File: src/rtl/sm_pkg.sv
// Shared types and sign-magnitude field helpers for the accumulator.
package sm_pkg;

  typedef enum logic {ACCUM = 1'b0, RESULT = 1'b1} state_t;

  localparam int SM_MAXW     = 64;
  // The sign bit sits this many places below the operand width: index = n - SM_SIGN_OFS.
  localparam int SM_SIGN_OFS = 1;

  function automatic logic sm_sign(input logic [SM_MAXW-1:0] v, input int n);
    return 1'(v >> (n - SM_SIGN_OFS));
  endfunction

  function automatic logic [SM_MAXW-1:0] sm_mag(input logic [SM_MAXW-1:0] v, input int n);
    logic [SM_MAXW-1:0] mask;
    mask = (SM_MAXW'(1) << (n - SM_SIGN_OFS)) - SM_MAXW'(1);
    return v & mask;
  endfunction

  function automatic logic sm_is_zero(input logic [SM_MAXW-1:0] v, input int n);
    return sm_mag(v, n) == '0;
  endfunction

endpackage

File: src/rtl/sm_add_core.sv
// Combinational N-bit sign-magnitude adder; -0 operands act as +0 and the result is never -0.
// SM_ACC_SATURATE_EN: clamp magnitude to all-ones on carry instead of wrapping.
module sm_add_core
  import sm_pkg::*;
#(
  parameter int N = 8
) (
  input  logic [N-1:0] a,
  input  logic [N-1:0] b,
  output logic [N-1:0] sum,
  output logic         carry
);

  localparam int M = N - 1;

  logic         sa, sb, sr;
  logic [M-1:0] ma, mb, mr;
  logic [M:0]   add_full;

  assign sa = sm_sign(SM_MAXW'(a), N) & ~sm_is_zero(SM_MAXW'(a), N);
  assign sb = sm_sign(SM_MAXW'(b), N) & ~sm_is_zero(SM_MAXW'(b), N);
  assign ma = M'(sm_mag(SM_MAXW'(a), N));
  assign mb = M'(sm_mag(SM_MAXW'(b), N));
  assign add_full = {1'b0, ma} + {1'b0, mb};

  always_comb begin
    carry = 1'b0;
    mr    = '0;
    sr    = 1'b0;
    if (sa == sb) begin
      carry = add_full[M];
      mr    = add_full[M-1:0];
`ifdef SM_ACC_SATURATE_EN
      if (add_full[M]) mr = '1;
`endif
      sr    = sa;
    end else if (ma >= mb) begin
      mr = ma - mb;
      sr = sa;
    end else begin
      mr = mb - ma;
      sr = sb;
    end
    if (mr == '0) sr = 1'b0;
  end

  assign sum = {sr, mr};

endmodule

File: src/rtl/sm_accumulator.sv
// Frame accumulator: sums LEN sign-magnitude operands, presents result with sticky overflow.
// SM_ACC_SATURATE_EN selects clamping (inside sm_add_core) instead of wrapping.
module sm_accumulator
  import sm_pkg::*;
#(
  parameter int N   = 8,
  parameter int LEN = 4
) (
  input  logic         i_clk,
  input  logic         i_rst_n,
  input  logic         i_clear,
  input  logic [N-1:0] i_data,
  input  logic         i_valid,
  output logic         o_ready,
  output logic [N-1:0] o_sum,
  output logic         o_ovf,
  output logic         o_valid,
  input  logic         i_ready
);

  localparam int            CW   = $clog2(LEN + 1);
  localparam logic [CW-1:0] LAST = CW'(LEN - 1);

  state_t        state, state_nxt;
  logic [N-1:0]  acc, add_sum;
  logic [CW-1:0] cnt;
  logic          ovf, add_carry;
  logic          accept, release_res;

  // Clear outranks both handshakes, so it masks them here once for every consumer.
  assign accept      = (state == ACCUM)  && i_valid && !i_clear;
  assign release_res = (state == RESULT) && i_ready && !i_clear;

  sm_add_core #(.N(N)) u_add (
    .a    (acc),
    .b    (i_data),
    .sum  (add_sum),
    .carry(add_carry)
  );

  always_ff @(posedge i_clk or negedge i_rst_n) begin
    if (!i_rst_n) state <= ACCUM;
    else          state <= state_nxt;
  end

  always_comb begin
    state_nxt = state;
    if (i_clear) begin
      state_nxt = ACCUM;
    end else begin
      case (state)
        ACCUM:   if (accept && cnt == LAST) state_nxt = RESULT;
        RESULT:  if (release_res)           state_nxt = ACCUM;
        default: state_nxt = ACCUM;
      endcase
    end
  end

  always_comb begin
    o_ready = (state == ACCUM);
    o_valid = (state == RESULT);
  end

  always_ff @(posedge i_clk or negedge i_rst_n) begin
    if (!i_rst_n) begin
      acc <= '0;
      cnt <= '0;
      ovf <= 1'b0;
    end else if (i_clear || release_res) begin
      acc <= '0;
      cnt <= '0;
      ovf <= 1'b0;
    end else if (accept) begin
      acc <= add_sum;
      cnt <= cnt + CW'(1);
      ovf <= ovf | add_carry;
    end
  end

  assign o_sum = acc;
  assign o_ovf = ovf;

endmodule

File: config.mk
export PLATFORM = ihp-sg13g2
export DESIGN_NAME = sm_accumulator
export DESIGN_NICKNAME = d
export VERILOG_FILES = /design/src/rtl/sm_pkg.sv /design/src/rtl/sm_add_core.sv /design/src/rtl/sm_accumulator.sv
export SDC_FILE = /design/constraint.sdc
export NUM_CORES = 1
export LEC_CHECK = 0
export BUFFER_PORTS_ARGS = -buffer_cell sg13g2_buf_1
export CORE_ASPECT_RATIO = 1.1
export CORE_MARGIN = 20
export CORE_UTILIZATION = 55
export DETAILED_ROUTE_END_ITERATION = 8
export GPL_ROUTABILITY_DRIVEN = 0
export PLACE_DENSITY = 0.85
export SETUP_SLACK_MARGIN = 0.15
export SLEW_MARGIN = 20
export SYNTH_ARGS = -nofsm -noshare
export SYNTH_HDL_FRONTEND = slang
export SYNTH_SLANG_ARGS = --single-unit
File: constraint.sdc
create_clock -name i_clk -period 3.7 [get_ports i_clk]
set_clock_uncertainty 0.2 [all_clocks]
set_input_delay 0.925 -clock i_clk [delete_from_list [all_inputs] [get_ports i_clk]]
set_output_delay 0.925 -clock i_clk [all_outputs]
set_load 0.03 [all_outputs]
==> results of run 1 <==
final timing paths:
path | slack, ns | cells past startpoint | endpoint | startpoint
max reg2reg | 1.45 | 11 | o_sum[2]$_DFFE_PN0P_ | o_sum[1]$_DFFE_PN0P_
max in group asynchronous | 2.18 | 2 | cnt[1]$_DFFE_PN0P_ | i_rst_n
min reg2reg | 0.09 | 1 | o_valid$_DFF_PN0_ | cnt[2]$_DFFE_PN0P_
max | 0.82 | 12 | o_sum[2]$_DFFE_PN0P_ | i_data[0]
min in group asynchronous | 0.84 | 1 | o_valid$_DFF_PN0_ | i_rst_n
min | 0.09 | 1 | o_valid$_DFF_PN0_ | cnt[2]$_DFFE_PN0P_
power breakdown:
group          total (mW)  internal, mW  switching, mW
clock              0.0592        0.0307         0.0285
sequential          0.240         0.225         0.0148
combinational       0.381         0.144          0.237
total               0.680         0.400          0.281
cells in the mapped netlist (all sizes together):
master / instances
nor2: 34
buf: 11
nor4: 9
nand3b: 3
mux4: 1
nor2b: 4
a21o: 11
dfrbpq: 13
nand3: 5
nand2b: 9
xor2: 6
inv: 16
or2: 3
or4: 2
and2: 4
nand2: 20
a221oi: 12
and3: 3
a21oi: 20
xnor2: 6
nand4: 2
a22oi: 3
nor3: 13
or3: 7
o21ai: 21
cell type report:
| class | count | area share |
|---|---|---|
| multi-input combinational | 198 | 0.660 |
| sequential | 13 | 0.204 |
| timing repair buffer | 40 | 0.0928 |
| inverter | 16 | 0.0284 |
| clock buffer | 3 | 0.0139 |
| clock inverter | 1 | 0.00174 |
metal layers:
layer   vias up  GRT usage
Metal2      810      0.176
Metal3       48     0.0973
Metal4        0    0.00185
Metal1      928          -
Metal5        -          0
state kept, by name, summed over array words and instances, names as in the netlist:
signal   flops
o_ovf        1
o_valid      1
cnt          3
o_sum        8
metrics by stage:
step           power (mW)  worst slack [ns]  utilization  cell area, um2  hold slack, ns
2_1_floorplan       0.556              1.13            -            3000          0.0696
3_5_place_dp        0.619             0.664        0.612            3080          0.0873
4_1_cts             0.679             0.863        0.621            3130          0.0920
5_1_grt             0.728             0.661        0.621            3130           0.101
6_report            0.680             0.821        0.621            3130          0.0878
3_3_place_gp        0.612             0.734        0.612            3080          0.0837
kinds of logic after synthesis:
family / Yosys count / synth area share
compound gates: 67 / 0.244
xor+xnor: 12 / 0.0581
buf+inv: 27 / 0.0993
flops: 13 / 0.212
mux: 1 / 0.0127
simple gates: 118 / 0.374
==> flow_metrics.py, run 1 <==
metrics = {
    "global_route": {
        "grt-ovfl-total": 0,
        "antenna_found_initial": 0,
        "grt_max_degree": 9,
        "grt_pass1_wl_mm": 10.1,
        "track_usage": 0.0661,
        "grt_pass1_vias": 1703,
    },
    "detailed_routing": {
        "post-route-drc-count": 0,
        "drt_wl_total_mm": 6.06,
        "via_per_inst": 6.59,
        "dr_total_vias": 1786,
        "antenna_left": 0,
        "drt_pass1_iterations": 4,
        "wl_metal4_um": 296,
        "highest_layer": "Metal4",
        "wl_metal2_mm": 3.24,
        "drtIter0Drc": 181,
        "route.metal3.wl_mm": 2.52,
        "wl_per_cell_um": 22.3,
    },
    "logic_synthesis": {
        "ys_seq_area_frac": 0.212,
        "ys_seq_elements": 13,
        "synth_top_area_cell": "dfrbpq_1",
        "synth_area_um2": 3000,
        "syn_avg_cell_area_um2": 12.6,
        "yosys.cell_types.count": 38,
        "syn-num-nets": 251,
        "yosys-top-cells-area": "dfrbpq_1 (21%), nor2_1 (8.0%), o21ai_1 (6.4%)",
        "netlist_instances": 238,
        "ys_warn_count": 1,
        "synth_top_cell_area_share": 0.212,
    },
    "floorplanning": {
        "core_um2": 5030,
        "row_count": 19,
        "taps": 0,
        "dieArea_um2": 13000,
        "die_w_um": 110,
        "initial_core_util": 0.596,
        "ios": 24,
        "die_y_um": 117,
    },
    "critical_path": {
        "crit_family": "simple AND/OR/NAND/NOR gates",
        "crit_top_cell": "buf_1",
        "cp_slowest_stage_delay_ns": 0.24,
        "worst-path-buf-inv": 4,
        "cp_max_fo": 8,
        "cp-start-kind": "input pin",
        "crit_path_end_kind": "flip-flop",
        "crit_path_cell_trace": "buf_1 -> buf_1 -> or4_1 -> o21ai_1 -> xnor2_1 -> buf_1 -> buf_1 -> nor2_1 -> a221oi_1 -> and3_1 -> nor4_2 -> nand3b_1",
        "cp.arrival_ns": 2.74,
        "critPathRequiredTime_ns": 3.56,
        "cp_slowest_cell": "a221oi_1",
        "path_class": "input pin to flip-flop",
    },
    "timing": {
        "finalMaxSlewViolations": 0,
        "relSlewSlack": 0.878,
        "drv_fanout": 0,
        "hold_viol": 0,
        "fin_crit_ns": 2.88,
        "max_freq_mhz": 347,
        "min_period_over_period": 0.778,
        "setup_violations": 0,
        "worstMarginPinSlew_ns": 0.306,
        "grt_setup_unrepaired": "no",
        "tns_ns": 0,
    },
    "power": {
        "p_per_area_nw_per_um2": 218,
        "p_leak_nw": 127,
        "peakVddDrop_uv": 2160,
    },
    "clock_tree": {
        "cts_setup_buffers": 0,
        "clk_pin_slew_ns": 0.05,
        "cts_made_buffers": 3,
        "clock_path_buffers": 2,
        "cts_tree": "done",
        "root_buffer": "buf_4",
        "numClockSinks": 13,
        "insertion_delay_ns": 0.17,
        "cts_hold_buf": 0,
        "cts_max_level": 1,
        "post_cts_resized": 0,
    },
    "final_layout": {
        "multi_input_area_um2": 2060,
        "regArea_um2": 637,
        "fin_nets": 285,
        "stdcell_count": 271,
        "areaGrowthSynthToFinish_pct": 4.36,
        "nFillCells": 300,
        "drive_gt1_frac": 0.0738,
        "final_cell_mix": "buf_1 (40), nor2_1 (33), o21ai_1 (21)",
        "n_antenna_cell": 0,
        "final_common_cell": "buf_1",
    },
    "place": {
        "dpl.hpwl_mm": 5.12,
        "placedCellCount": 267,
        "io_buffers": 23,
    },
    "hold_path": {
        "hold_class": "flip-flop to flip-flop",
    },
    "run": {
        "maxCapViolCount": 0,
    },
    "outcome": {
        "outcome": "completed",
    },
}
Power figures use the tool's default switching activity.
==> run 2: changes to the inputs <==
==> constraint.sdc (replaced) <==
create_clock -name i_clk -period 3 [get_ports i_clk]
set_clock_uncertainty 0.2 [all_clocks]
set_input_delay 0.75 -clock i_clk [delete_from_list [all_inputs] [get_ports i_clk]]
set_output_delay 0.75 -clock i_clk [all_outputs]
set_load 0.03 [all_outputs]
==> run 2 against run 1 <==
Against the previous run:
- clock power rose by 19%
- final cell count grew 0.74%
- worst setup slack got worse by 0.51 ns
- combinational power grew 25%
- count of clock-buffer cells in the layout unchanged
- total power is 24% higher
- worst hold slack better by 0.0027 ns
- wire length rose by 2.0%
- critical path type unchanged
==> flow_metrics.py, run 2 (synthesis gave the netlist of run 1 again) <==
metrics = {
    "timing": {
        "hold_viol": 0,
        "tns_ns": 0,
        "finalMaxSlewViolations": 0,
        "worstMarginPinSlew_ns": 0.305,
        "setup_violations": 0,
        "min_period_over_period": 0.896,
        "grt_setup_unrepaired": "no",
        "max_freq_mhz": 372,
        "relSlewSlack": 0.878,
        "drv_fanout": 0,
        "fin_crit_ns": 2.69,
    },
    "place": {
        "io_buffers": 23,
        "placedCellCount": 269,
        "dpl.hpwl_mm": 5.13,
    },
    "clock_tree": {
        "cts_tree": "done",
        "clock_path_buffers": 2,
        "cts_made_buffers": 3,
        "post_cts_resized": 0,
        "cts_max_level": 1,
        "cts_setup_buffers": 0,
        "cts_hold_buf": 0,
        "numClockSinks": 13,
        "clk_pin_slew_ns": 0.04,
        "insertion_delay_ns": 0.17,
        "root_buffer": "buf_4",
    },
    "critical_path": {
        "cp_slowest_cell": "a221oi_1",
        "cp_slowest_stage_delay_ns": 0.29,
        "critPathRequiredTime_ns": 2.85,
        "path_class": "input pin to flip-flop",
        "r2r_end": "o_sum[7]$_DFFE_PN0P_",
        "worst-r2r-setup-slack_ns": 0.69,
        "rr_startpoint": "o_sum[0]$_DFFE_PN0P_",
        "crit_path_cell_trace": "buf_1 -> buf_1 -> nand2b_2 -> a221oi_1 -> or4_1 -> a21o_2 -> nand2_2 -> a221oi_1 -> nand4_1 -> nor4_1 -> a21oi_1",
        "cp-start-kind": "input pin",
        "cp_max_fo": 7,
        "crit_path_end_kind": "flip-flop",
        "reg2regPathDepth": 10,
        "cp.arrival_ns": 2.53,
    },
    "final_layout": {
        "fin_nets": 287,
        "final_cell_mix": "buf_1 (41), nor2_1 (33), o21ai_1 (21)",
        "n_antenna_cell": 0,
        "areaGrowthSynthToFinish_pct": 4.90,
        "multi_input_area_um2": 2060,
        "drive_gt1_frac": 0.0769,
        "nFillCells": 285,
        "final_common_cell": "buf_1",
        "stdcell_count": 273,
        "regArea_um2": 637,
        "largest_register_ffs": 8,
    },
    "run": {
        "maxCapViolCount": 0,
    },
    "floorplanning": {
        "core_um2": 5030,
        "dieArea_um2": 13000,
        "row_count": 19,
        "die_y_um": 117,
        "taps": 0,
        "die_w_um": 110,
        "initial_core_util": 0.596,
        "ios": 24,
    },
    "global_route": {
        "grt_pass1_vias": 1769,
        "grt-ovfl-total": 0,
        "grt_max_degree": 9,
        "grt_pass1_wl_mm": 10.4,
        "antenna_found_initial": 0,
        "track_usage": 0.0675,
    },
    "detailed_routing": {
        "wl_metal4_um": 517,
        "route.metal3.wl_mm": 2.57,
        "antenna_left": 0,
        "drtIter0Drc": 201,
        "wl_per_cell_um": 22.6,
        "wl_metal2_mm": 3.09,
        "drt_wl_total_mm": 6.18,
        "post-route-drc-count": 0,
        "via_per_inst": 6.74,
        "dr_total_vias": 1839,
        "drt_pass1_iterations": 4,
    },
    "hold_path": {
        "hold_class": "flip-flop to flip-flop",
        "worstHoldPathCells": 2,
        "min_to": "o_ovf$_DFFE_PN0P_",
        "min_from": "o_ovf$_DFFE_PN0P_",
    },
    "outcome": {
        "outcome": "completed",
    },
    "power": {
        "p_leak_nw": 129,
        "p_per_area_nw_per_um2": 269,
        "peakVddDrop_uv": 1550,
    },
}
==> run 2: worst max path at each step <==
stage / startpoint / to / slack [ns] / cells past startpoint
2_1_floorplan: i_data[3] / o_sum[2]$_DFFE_PN0P_ / 0.60 / 10
3_3_place_gp: i_data[0] / o_sum[7]$_DFFE_PN0P_ / 0.19 / 11
3_5_place_dp: i_data[0] / o_sum[7]$_DFFE_PN0P_ / 0.18 / 11
4_1_cts: i_data[0] / o_sum[7]$_DFFE_PN0P_ / 0.36 / 11
5_1_grt: i_data[0] / o_sum[7]$_DFFE_PN0P_ / 0.21 / 11
6_report: i_data[0] / o_sum[7]$_DFFE_PN0P_ / 0.31 / 11
==> run 2: critical path: cells and delay by family <==
| family | cells | cell delay [ns] |
|---|---|---|
| compound gates | 4 | 0.74 |
| buf+inv | 2 | 0.25 |
| simple gates | 5 | 0.80 |
==> run 2: power breakdown <==
| group | switching, mW | internal [mW] |
|---|---|---|
| logic | 0.295 | 0.179 |
| registers | 0.0218 | 0.278 |
| clock network | 0.0324 | 0.0378 |
==> run 2: area by class of cell <==
cell class / instances / area share
clock buffer: 3 / 0.0138
timing repair buffer: 42 / 0.0975
clock inverter: 1 / 0.00173
multi-input combinational: 198 / 0.656
inverter: 16 / 0.0283
sequential: 13 / 0.203
==> run 2: through the flow <==
step | worst slack [ns] | power [mW] | area (um2) | util | hold WS, ns
global placement | 0.188 | 0.762 | 3100 | 0.615 | 0.0795
CTS | 0.362 | 0.839 | 3140 | 0.625 | 0.0932
floorplan | 0.601 | 0.685 | 3000 | - | 0.0696
global route | 0.206 | 0.903 | 3140 | 0.625 | 0.107
detailed placement | 0.184 | 0.769 | 3100 | 0.615 | 0.0802
finish | 0.312 | 0.845 | 3140 | 0.625 | 0.0906
==> run 2: per-layer routing <==
layer	GRT usage	part of all wire	up-vias
Metal5	0	0	-
Metal4	0.00517	0.084	0
Metal3	0.0967	0.42	94
Metal2	0.180	0.50	816
Metal1	-	-	929
